==> src/rtl/pixel_writer.sv <==
// pixel_writer: read-modify-write of single pixels in a 1bpp SRAM frame buffer.
// Layout: H_PIXELS/8 words per line, 8 pixels per word in bits [7:0].
// Optional full-screen clear sweep: define PIXEL_WRITER_CLEAR_EN.
module pixel_writer #(
    parameter int unsigned H_PIXELS     = 640,
    parameter int unsigned V_PIXELS     = 480,
    parameter int unsigned READ_LATENCY = 2
) (
    input  logic        clk,
    input  logic        reset,
    input  logic        pen_valid,
    input  logic [9:0]  pen_x,
    input  logic [8:0]  pen_y,
    input  logic        pen_colour,
`ifdef PIXEL_WRITER_CLEAR_EN
    input  logic        clear,
`endif
    output logic        busy,
    output logic        done,
    input  logic        ready,
    output logic [17:0] address,
    input  logic [15:0] data_read,
    output logic [15:0] data_write,
    output logic        read,
    output logic        write
);

    localparam int unsigned ADDR_W         = 18;
    localparam int unsigned WORDS_PER_LINE = H_PIXELS / 8;
    localparam int unsigned LAST_WORD      = V_PIXELS * WORDS_PER_LINE - 1;
    localparam int unsigned LAT_W          = (READ_LATENCY > 1) ? $clog2(READ_LATENCY) : 1;

    typedef enum logic [2:0] {
        IDLE,
        RD_REQ,
        RD_WAIT,
        MODIFY,
        WR_REQ
`ifdef PIXEL_WRITER_CLEAR_EN
        , CLEAR
`endif
    } state_t;

    state_t              state;
    logic [9:0]          x_q;
    logic [8:0]          y_q;
    logic                colour_q;
    logic                rd_armed;
    logic [LAT_W-1:0]    lat_cnt;
    logic [7:0]          old_byte;
`ifdef PIXEL_WRITER_CLEAR_EN
    logic [ADDR_W-1:0]   clr_addr;
`endif

    logic                in_range_c;
    logic [ADDR_W-1:0]   pix_addr_c;
    logic [7:0]          new_byte_c;
    logic                unused_data_hi;

    // Upper half of the SRAM word carries no pixels.
    assign unused_data_hi = ^data_read[15:8];

    // Request bounds check on the live pen inputs.
    assign in_range_c = (32'(pen_x) < H_PIXELS) && (32'(pen_y) < V_PIXELS);

    // Word address of the latched pixel.
    assign pix_addr_c = ADDR_W'(y_q) * ADDR_W'(WORDS_PER_LINE) + ADDR_W'(x_q[9:3]);

    // Captured byte with the latched pixel forced to the requested colour.
    always_comb begin
        new_byte_c              = old_byte;
        new_byte_c[x_q[2:0]]    = colour_q;
    end

    // Control FSM with registered SRAM strobes and status.
    always_ff @(posedge clk or negedge reset) begin
        if (!reset) begin
            state      <= IDLE;
            busy       <= 1'b0;
            done       <= 1'b0;
            read       <= 1'b0;
            write      <= 1'b0;
            address    <= '0;
            data_write <= '0;
            x_q        <= '0;
            y_q        <= '0;
            colour_q   <= 1'b0;
            rd_armed   <= 1'b0;
            lat_cnt    <= '0;
            old_byte   <= '0;
`ifdef PIXEL_WRITER_CLEAR_EN
            clr_addr   <= '0;
`endif
        end else begin
            read  <= 1'b0;
            write <= 1'b0;
            done  <= 1'b0;
            case (state)
                IDLE: begin
                    busy <= 1'b0;
`ifdef PIXEL_WRITER_CLEAR_EN
                    if (clear && !busy) begin
                        busy     <= 1'b1;
                        clr_addr <= '0;
                        state    <= CLEAR;
                    end else
`endif
                    if (pen_valid && !busy) begin
                        x_q      <= pen_x;
                        y_q      <= pen_y;
                        colour_q <= pen_colour;
                        if (in_range_c) begin
                            busy     <= 1'b1;
                            rd_armed <= 1'b0;
                            state    <= RD_REQ;
                        end else begin
                            done <= 1'b1;
                        end
                    end
                end
                RD_REQ: begin
                    if (ready) begin
                        if (!rd_armed) begin
                            address  <= pix_addr_c;
                            rd_armed <= 1'b1;
                        end else begin
                            read     <= 1'b1;
                            rd_armed <= 1'b0;
                            lat_cnt  <= '0;
                            state    <= RD_WAIT;
                        end
                    end
                end
                RD_WAIT: begin
                    if (lat_cnt == LAT_W'(READ_LATENCY - 1)) begin
                        old_byte <= data_read[7:0];
                        state    <= MODIFY;
                    end else begin
                        lat_cnt <= lat_cnt + LAT_W'(1);
                    end
                end
                MODIFY: begin
                    if (new_byte_c == old_byte) begin
                        done  <= 1'b1;
                        state <= IDLE;
                    end else begin
                        state <= WR_REQ;
                    end
                end
                WR_REQ: begin
                    if (ready) begin
                        data_write <= {8'h00, new_byte_c};
                        write      <= 1'b1;
                        done       <= 1'b1;
                        state      <= IDLE;
                    end
                end
`ifdef PIXEL_WRITER_CLEAR_EN
                CLEAR: begin
                    if (ready) begin
                        address    <= clr_addr;
                        data_write <= '0;
                        write      <= 1'b1;
                        if (clr_addr == ADDR_W'(LAST_WORD)) begin
                            done  <= 1'b1;
                            state <= IDLE;
                        end else begin
                            clr_addr <= clr_addr + ADDR_W'(1);
                        end
                    end
                end
`endif
                default: state <= IDLE;
            endcase
        end
    end

endmodule

==> config.mk <==
export PLATFORM = ihp-sg13g2
export DESIGN_NAME = pixel_writer
export DESIGN_NICKNAME = d
export VERILOG_FILES = /design/src/rtl/pixel_writer.sv
export SDC_FILE = /design/constraint.sdc
export NUM_CORES = 1
export LEC_CHECK = 0
export BUFFER_PORTS_ARGS = -buffer_cell sg13g2_buf_2
export CAP_MARGIN = 20
export CORE_AREA = 18 18 146 149
export CTS_CLUSTER_SIZE = 6
export DETAILED_ROUTE_END_ITERATION = 10
export DIE_AREA = 0 0 164 167
export PLACE_DENSITY = 0.58
export SLEW_MARGIN = 20
export SYNTH_ARGS = -nofsm -noshare
export SYNTH_HDL_FRONTEND = slang
export SYNTH_SLANG_ARGS = --single-unit
==> constraint.sdc <==
create_clock -name clk -period 4.32 [get_ports clk]
set_input_delay 0.216 -clock clk [delete_from_list [all_inputs] [get_ports clk]]
set_output_delay 0.216 -clock clk [all_outputs]
set_load 0.1 [all_outputs]
==> results of run 1 <==
==> area by class of cell <==
class                   instances  area [µm²]
clock buffers                  17         392
fillers                      1015        9000
multi-input cells             271        3040
inverters                      19         103
flip-flops and latches         61        2990
tie cells                      10        72.6
clock inverters                 3        16.3
repair buffers                 96         804
==> sequential cells by signal, summed over array words and instances (netlist names) <==
| signal | cells |
|---|---|
| address | 16 |
| x_q | 10 |
| y_q | 9 |
| data_write | 8 |
| old_byte | 8 |
| state | 3 |
| busy | 1 |
| colour_q | 1 |
| done | 1 |
| lat_cnt | 1 |
| rd_armed | 1 |
| read | 1 |
| write | 1 |
==> placed cells by master, fill, tap and decap left out, types with 19 or more instances in the layout <==
master    Yosys  layout
inv_1        19      22
a21oi_1      19      19
nand2_1      35      35
o21ai_1      47      47
mux2_1       46      46
buf_1        25      37
buf_2         3      59
dfrbpq_1     61      61
==> final timing paths <==
kind / slack, ns / to / startpoint
worst max-delay path: 2.48 / address[15] / y_q[5]
worst min-delay path: 0.04 / y_q[4] / pen_y[4]
worst max register to register: 2.48 / address[15] / y_q[5]
worst min register to register: 0.28 / address[10] / address[10]
max in group asynchronous: 3.46 / address[10] / reset
min in group asynchronous: 0.11 / done / reset
==> routing by layer <==
| layer | share of wire, % | vias to the layer above | track usage [%] |
|---|---|---|---|
| Metal1 | - | 1544 | - |
| Metal2 | 54 | 1243 | 14.7 |
| Metal3 | 46 | 26 | 9.77 |
| Metal4 | 0.77 | 4 | 0 |
| Metal5 | 0.095 | - | 0 |
==> cell families after synthesis <==
group / share of synthesized area [%]
DFF: 46.4
muxes: 13.0
AOI/OAI and AO/OA: 13.5
xor gates and xnor gates: 5.19
and+or+nand+nor: 15.5
other: 0.113
buffers and inverters: 6.26
==> power groups by stage <==
stage	sequential (mW)	clock (mW)	combinational (mW)
final	1.25	0.443	1.43
after CTS	1.25	0.455	1.44
after global routing	1.28	0.482	1.56
after global placement	1.25	0	1.42
after floorplan	1.55	0	0.882
after detailed placement	1.26	0	1.43
==> synthesized netlist by cell type (all sizes together) <==
| cell type | number |
|---|---|
| xnor2 | 16 |
| a21o | 8 |
| nand3b | 1 |
| and2 | 10 |
| tielo | 1 |
| mux2 | 46 |
| or2 | 4 |
| nand2 | 35 |
| or3 | 4 |
| a22oi | 9 |
| nor2 | 16 |
| nand3 | 11 |
| nor4 | 2 |
| xor2 | 7 |
| nor3 | 12 |
| nor2b | 7 |
| nand4 | 2 |
| a221oi | 5 |
| or4 | 2 |
| and3 | 3 |
| nand2b | 5 |
| o21ai | 47 |
| a21oi | 19 |
| inv | 19 |
| dfrbpq | 61 |
| buf | 33 |
==> tightest hold or removal path, delay by kind of cell <==
family,cells,cell delay [ns]
compound gates,1,0.04
buf+inv,1,0.06
simple gates,1,0.03
==> results.yml, run 1 <==
clock_network:
  htreeDepth: 4
  numCtsBuffers: 17
  root_buffer: "buf_4"
  cts_setup_buffers: 0
  cts_tree: "built"
  insertion_delay_ns: 0.33
  clk_pin_slew_ns: 0.03
  cts.sinks: 61
  ctsResizeCount: 0
  hold_buffers: 0
  clock_tree.buffer_depth: 2
global_routing:
  grt_util_all_layers_pct: 5.99
  first_global_vias: 2970
  antenna_found_initial: 0
  grt_start_max_net_pins: 17
  grt.overflow.total: 0
  grt_first_pass_wirelength_um: 18700
synth:
  synth_cell_types: 30
  syn_area_um2: 6430
  synth_area_leaders: "dfrbpq_1 (46%), mux2_1 (13%), o21ai_1 (6.6%)"
  synth_seq_cells: 61
  synth_cells: 385
  synth_top_area_cell: "dfrbpq_1"
  synth_warnings: 1
  yosysSeqAreaShare_pct: 46.4
  synth.top_cell.area_share_pct: 46.4
  syn_avg_cell_area_um2: 16.7
power_and_ir_drop:
  pwr_density_cell_nw_per_um2: 421
  total_power_mw: 3.12
  comb_power_share_pct: 45.8
  sequentialPowerShare_pct: 40.0
  p_leak_nw: 596
  power_switching_mw: 1.19
  internal_power_mw: 1.93
  p_clk_share_pct: 14.2
  swShare_pct: 38.1
  vdd_drop_max_v: 0.00508
routing:
  wl_per_cell_um: 24.3
  vias: 2817
  viasPerCell: 5.91
  metal2Wirelength_um: 6210
  wl_metal4_um: 89
  drt_pass1_iterations: 4
  drt_wl_total_um: 11600
  dr_wl_metal3_um: 5290
  drt_drc_violations_left: 0
  final_antenna_net_count: 0
  drt_iter0_drc: 125
final_layout:
  layout.nets: 516
  stdcell_count: 477
  post-route-util_pct: 45.2
  final_layout_size_suffix_gt1_share_pct: 16.1
  postLayoutCellArea_um2: 7410
  diodes: 0
  area_delta_synth_final_pct: 15.2
die:
  fp.dieW_um: 164
  taps: 0
  io_pins: 78
  core_area_um2: 16400
  dieArea_um2: 27400
  initial_core_util_pct: 39.2
  die_y_um: 167
  rows: 34
sta:
  slew_headroom_pct: 85.6
  fin_crit_sh_pct: 42.7
  fmax_mhz: 542
  worst_hold_slack_ns: 0.0441
  hold_viol: 0
  final.min_clock_period_ns: 1.84
  slew_violations: 0
  fin_skew_ns: 0.00543
  drv_fanout: 1
  tightest_slew_ns: 0.361
  postLayoutSetupSlackWorst_ns: 2.48
  rsz0062_at_grt: "no"
  tns_ns: 0
  setup_viol: 0
status:
  status: "finished, violations left"
  violations: "max-fanout violations"
critical_path:
  crit_buf_inv: 2
  crit_path_start_kind: "flip-flop"
  crit_cells: 9
  crit_family: "XOR/XNOR gates"
  crit_type: "flip-flop to flip-flop"
  worstPathMaxFanout: 8
  reg2reg_depth: 9
  crit_arrival_ns: 2.05
  critPathCaptureType: "flip-flop"
  cp_slowest_cell: "dfrbpq_1"
  crit_path_cell_trace: "buf_1 > buf_1 > xor2_1 > a22oi_1 > o21ai_1 > xnor2_1 > or3_1 > or4_1 > a22oi_1"
  crit_path_max_incr_delay_ns: 0.25
  worstPathRequired_ns: 4.53
job:
  cap_violations: 0
placed_design:
  postPlaceCellArea_um2: 7000
  gp_congestion: 0.498
  numPortBuffers: 59
  placedCellCount: 457
  dp_hpwl_um: 9100
  place_ws_ns: 2.47
min_path:
  hp-class: "primary input to flip-flop"
  worstHoldPathCells: 3
Note: power is estimated with default switching activity, not from simulation.
==> run 2, diff against run 1 <==
==> constraint.sdc (replaced) <==
create_clock -name clk -period 1.9 [get_ports clk]
set_input_delay 0.095 -clock clk [delete_from_list [all_inputs] [get_ports clk]]
set_output_delay 0.095 -clock clk [all_outputs]
set_load 0.1 [all_outputs]
==> run 2 against run 1 <==
Effect of this change:
- total power up 130%
- global-route usage up 0.10 points
- sequential share of layout area down 2.7 points
- die area unchanged
- the run still ends with max-fanout violations unresolved
- first-iteration DRC count up 21%
- clock power up 130%
- routed wire length up 1.4%
- combinational power up 130%
- hold slack better by 0.021 ns
- fmax up 13%
==> results.yml, run 2 (same netlist as run 1, synthesis figures left out) <==
status:
  status: "finished, violations left"
  violations: "max-fanout violations"
critical_path:
  worstSetupEndpoint: "address[15]"
  crit_buf_inv: 2
  crit_arrival_ns: 1.83
  cp_slowest_cell: "or4_1"
  crit_path_max_incr_delay_ns: 0.27
  crit_path_start_kind: "flip-flop"
  reg2reg_depth: 9
  critPathCaptureType: "flip-flop"
  worstPathMaxFanout: 8
  cp-startpoint: "y_q[1]"
  crit_cells: 9
  crit_family: "simple AND/OR/NAND/NOR gates"
  r2r-end: "address[15]"
  worstPathRequired_ns: 2.10
  crit_type: "flip-flop to flip-flop"
  crit_path_cell_trace: "buf_1 > buf_1 > o21ai_1 > a21oi_1 > nor3_1 > or4_1 > or3_1 > or4_1 > a22oi_1"
  ff2ff_setup_slack_ns: 0.27
  timing.rr.start: "y_q[1]"
sta:
  fmax_mhz: 613
  tightest_slew_ns: 0.252
  setup_viol: 0
  tns_ns: 0
  fin_skew_ns: 0.00571
  worst_hold_slack_ns: 0.0650
  hold_viol: 0
  fin_crit_sh_pct: 85.9
  rsz0062_at_grt: "no"
  drv_fanout: 1
  final.min_clock_period_ns: 1.63
  slew_headroom_pct: 89.9
  slew_violations: 0
global_routing:
  grt_util_all_layers_pct: 6.09
  grt_start_max_net_pins: 17
  grt.overflow.total: 0
  first_global_vias: 3173
  grt_first_pass_wirelength_um: 19200
  antenna_found_initial: 0
power_and_ir_drop:
  total_power_mw: 7.15
  pwr_density_cell_nw_per_um2: 900
  p_leak_nw: 576
  vdd_drop_max_v: 0.00670
routing:
  wl_per_cell_um: 23.0
  drt_wl_total_um: 11800
  wl_metal4_um: 81
  drt_drc_violations_left: 0
  drt_iter0_drc: 151
  viasPerCell: 5.72
  vias: 2931
  final_antenna_net_count: 0
  drt_pass1_iterations: 4
  metal2Wirelength_um: 6380
  dr_wl_metal3_um: 5300
final_layout:
  layout.nets: 551
  top_regs: "address x16, x_q x10, y_q x9"
  stdcell_count: 512
  regMostFlops: "address"
  final_layout_size_suffix_gt1_share_pct: 15.6
  final_common_cell: "buf_2"
  largest_reg_flops: 16
  fillers: 967
  area_delta_synth_final_pct: 23.5
  post-route-util_pct: 48.4
  diodes: 0
  final_cell_mix: "buf_2 (62), dfrbpq_1 (61), o21ai_1 (47)"
die:
  initial_core_util_pct: 39.2
  fp.dieW_um: 164
  core_area_um2: 16400
  die_y_um: 167
  taps: 0
  rows: 34
  io_pins: 78
  dieArea_um2: 27400
clock_network:
  cts.sinks: 61
  insertion_delay_ns: 0.33
  cts_tree: "built"
  clock_tree.buffer_depth: 2
  htreeDepth: 4
  clk_pin_slew_ns: 0.03
  root_buffer: "buf_4"
  ctsResizeCount: 0
  numCtsBuffers: 17
placed_design:
  gp_congestion: 0.498
  placedCellCount: 462
  dp_hpwl_um: 9280
  numPortBuffers: 59
min_path:
  hp-class: "primary input to flip-flop"
  holdCritStartpoint: "pen_valid"
job:
  cap_violations: 0
run 2: cell types whose count changed in the layout (fill, tap and decap cells not counted):
cell | previous run | this run
buf_2 | 59 | 62
buf_1 | 37 | 39
dlygate4sd3_1 | 0 | 30
run 2: layout make-up:
cell class	count	area [µm²]	area share, %
multi-input cells	271	3040	38.2
clock inverters	3	16.3	0.206
flip-flops and latches	61	2990	37.6
repair buffers	131	1340	16.8
tie cells	10	72.6	0.914
clock buffers	17	392	4.93
inverters	19	103	1.30
run 2: worst reg2reg max path, stage delays in order (launching register included):
cell and delay, ns:
dfrbpq_1 0.23, buf_1 0.18, buf_1 0.15, o21ai_1 0.08
a21oi_1 0.07, nor3_1 0.06, or4_1 0.27, or3_1 0.19
or4_1 0.20, a22oi_1 0.08
run 2: metrics by stage:
| stage | setup WS (ns) | cell area, µm² |
|---|---|---|
| global placement | 0.315 | 7050 |
| global route | 0.141 | 7940 |
| CTS | 0.273 | 7940 |
| floorplan | 0.530 | 6500 |
| detailed placement | 0.284 | 7050 |
| finish | 0.268 | 7940 |
run 2: metal layers:
layer / track usage (%) / share of wire (%)
Metal2: 14.8 / 54
Metal5: 0 / 0
Metal3: 10.0 / 45
Metal4: 0 / 0.69
run 2: worst min path at each step:
stage          endpoint  depth (start not counted)
2_1_floorplan  state[2]                          1
3_3_place_gp     y_q[7]                          3
3_5_place_dp     y_q[6]                          3
4_1_cts            busy                          4
5_1_grt            busy                          4
6_report           busy                          4
run 2: timing repair:
action                                  CTS  global route
endpoints found under the setup margin    0             0
hold buffers                             30             0
setup buffers                             0             0
endpoints found under the hold margin    33             0
run 2: power by group:
part / total (mW) / internal, mW / switching (mW)
clock network: 0.998 / 0.637 / 0.360
logic: 3.29 / 1.25 / 2.04
registers: 2.86 / 2.54 / 0.317
total: 7.15 / 4.43 / 2.71
==> run 3, diff against run 2 <==
--- a/config.mk
+++ b/config.mk
@@ -8,6 +8,7 @@
 export BUFFER_PORTS_ARGS = -buffer_cell sg13g2_buf_2
 export CAP_MARGIN = 20
 export CORE_AREA = 18 18 146 149
+export CTS_BUF_LIST = sg13g2_buf_2
 export CTS_CLUSTER_SIZE = 6
 export DETAILED_ROUTE_END_ITERATION = 10
 export DIE_AREA = 0 0 164 167
==> run 3 against run 2 <==
Effect of this change:
- the run still ends with max-fanout violations unresolved
- die area unchanged
- sequential share of layout area increased by 1.2 points
- sequential cell count stayed put
- critical endpoint unchanged
==> results.yml, run 3 (same netlist as run 1, synthesis figures left out) <==
global_routing:
  grt_first_pass_wirelength_um: 19200
  grt.overflow.total: 0
  first_global_vias: 3152
  antenna_found_initial: 0
  grt_util_all_layers_pct: 6.13
  grt_start_max_net_pins: 17
sta:
  hold_viol: 0
  fin_crit_sh_pct: 86.5
  fmax_mhz: 608
  drv_fanout: 1
  slew_violations: 0
  slew_headroom_pct: 90.3
  final.min_clock_period_ns: 1.64
  tightest_slew_ns: 0.244
  worst_hold_slack_ns: 0.0726
  setup_viol: 0
  fin_skew_ns: 0.0153
  rsz0062_at_grt: "no"
  tns_ns: 0
final_layout:
  top_regs: "address x16, x_q x10, y_q x9"
  diodes: 0
  final_cell_mix: "buf_2 (79), dfrbpq_1 (61), o21ai_1 (47)"
  regMostFlops: "address"
  layout.nets: 551
  largest_reg_flops: 16
  final_common_cell: "buf_2"
  fillers: 986
  area_delta_synth_final_pct: 19.8
  final_layout_size_suffix_gt1_share_pct: 15.6
clock_network:
  htreeDepth: 4
  insertion_delay_ns: 0.32
  clock_tree.buffer_depth: 2
  cts_setup_buffers: 0
  cts_tree: "built"
  ctsResizeCount: 0
  numCtsBuffers: 17
  clk_pin_slew_ns: 0.06
  hold_buffers: 30
  root_buffer: "buf_2"
  cts.sinks: 61
critical_path:
  crit_type: "flip-flop to flip-flop"
  critPathCaptureType: "flip-flop"
  crit_path_start_kind: "flip-flop"
  crit_path_cell_trace: "buf_1 > buf_1 > o21ai_1 > a21oi_1 > nor3_1 > or4_1 > or3_1 > or4_1 > a22oi_1"
  cp-startpoint: "y_q[1]"
  crit_path_max_incr_delay_ns: 0.27
  cp_slowest_cell: "or4_1"
  crit_arrival_ns: 1.84
  worstPathRequired_ns: 2.09
  timing.rr.start: "y_q[1]"
  worstPathMaxFanout: 8
die:
  dieArea_um2: 27400
  core_area_um2: 16400
  initial_core_util_pct: 39.2
  die_y_um: 167
  taps: 0
  fp.dieW_um: 164
  rows: 34
  io_pins: 78
power_and_ir_drop:
  vdd_drop_max_v: 0.0106
  swShare_pct: 40.0
  comb_power_share_pct: 49.9
  sequentialPowerShare_pct: 43.1
  internal_power_mw: 3.96
  pwr_density_cell_nw_per_um2: 857
  p_leak_nw: 582
  p_clk_share_pct: 7.1
  power_switching_mw: 2.64
routing:
  viasPerCell: 5.76
  wl_per_cell_um: 23.2
  drt_iter0_drc: 194
  drt_pass1_iterations: 4
  drt_wl_total_um: 11900
  drt_drc_violations_left: 0
  final_antenna_net_count: 0
  vias: 2948
status:
  status: "finished, violations left"
  violations: "max-fanout violations"
placed_design:
  numPortBuffers: 59
  gp_congestion: 0.498
  dp_hpwl_um: 9280
job:
  cap_violations: 0
min_path:
  holdCritStartpoint: "pen_valid"
  hp-class: "primary input to flip-flop"
-- run 3: cell types whose count changed in the layout (fill, tap and decap cells not counted) --
| cell | change |
|---|---|
| buf_2 | +17 |
| buf_8 | -16 |
| buf_4 | -1 |
-- run 3: final timing paths --
| kind | endpoint | slack, ns | cells after the start |
|---|---|---|---|
| max | address[15] | 0.26 | 9 |
| min | busy | 0.07 | 4 |
| max reg2reg | address[15] | 0.26 | 9 |
| min reg2reg | address[7] | 0.29 | 2 |
| max in group asynchronous | state[1] | 0.97 | 4 |
| min in group asynchronous | data_write[6] | 0.38 | 2 |
-- run 3: layer usage --
metal / GRT usage [%] / up-vias / routed length (µm)
Metal4: 0 / 0 / 126
Metal3: 9.73 / 38 / 5290
Metal5: 0 / - / 0
Metal2: 15.3 / 1302 / 6440
Metal1: - / 1608 / -
-- run 3: layout make-up --
type	count	area [µm²]	share of cell area [%]
Multi-Input combinational cell	271	3040	39.4
Sequential cell	61	2990	38.8
Timing Repair Buffer	131	1340	17.3
Clock buffer	17	154	2.00
Inverter	19	103	1.34
Tie cell	10	72.6	0.942
Clock inverter	3	16.3	0.212
-- run 3: power groups by stage --
stage | clock network [mW] | registers (mW) | logic (mW)
after floorplan | 0 | 3.52 | 2.00
after global placement | 0 | 2.87 | 3.22
after detailed placement | 0 | 2.88 | 3.27
after CTS | 0.487 | 2.86 | 3.31
after global routing | 0.540 | 2.92 | 3.60
final | 0.467 | 2.84 | 3.30
-- run 3: worst max-delay path: cells and delay by family (launching register included) --
| family | cells | cell delay, ns |
|---|---|---|
| flip-flops | 1 | 0.24 |
| AND/OR/NAND/NOR | 4 | 0.72 |
| AO/OA/AOI/OAI | 3 | 0.23 |
| buffers and inverters | 2 | 0.33 |
-- run 3: per-stage QoR --
stage,instances,cell area (µm²),worst slack (ns),util (%),total power [mW]
after floorplan,394,6500,0.530,-,5.52
after global placement,462,7050,0.315,42.9,6.09
after detailed placement,462,7050,0.284,42.9,6.15
after CTS,512,7710,0.256,47.0,6.66
after global routing,512,7710,0.137,47.0,7.06
final,512,7710,0.256,47.0,6.61
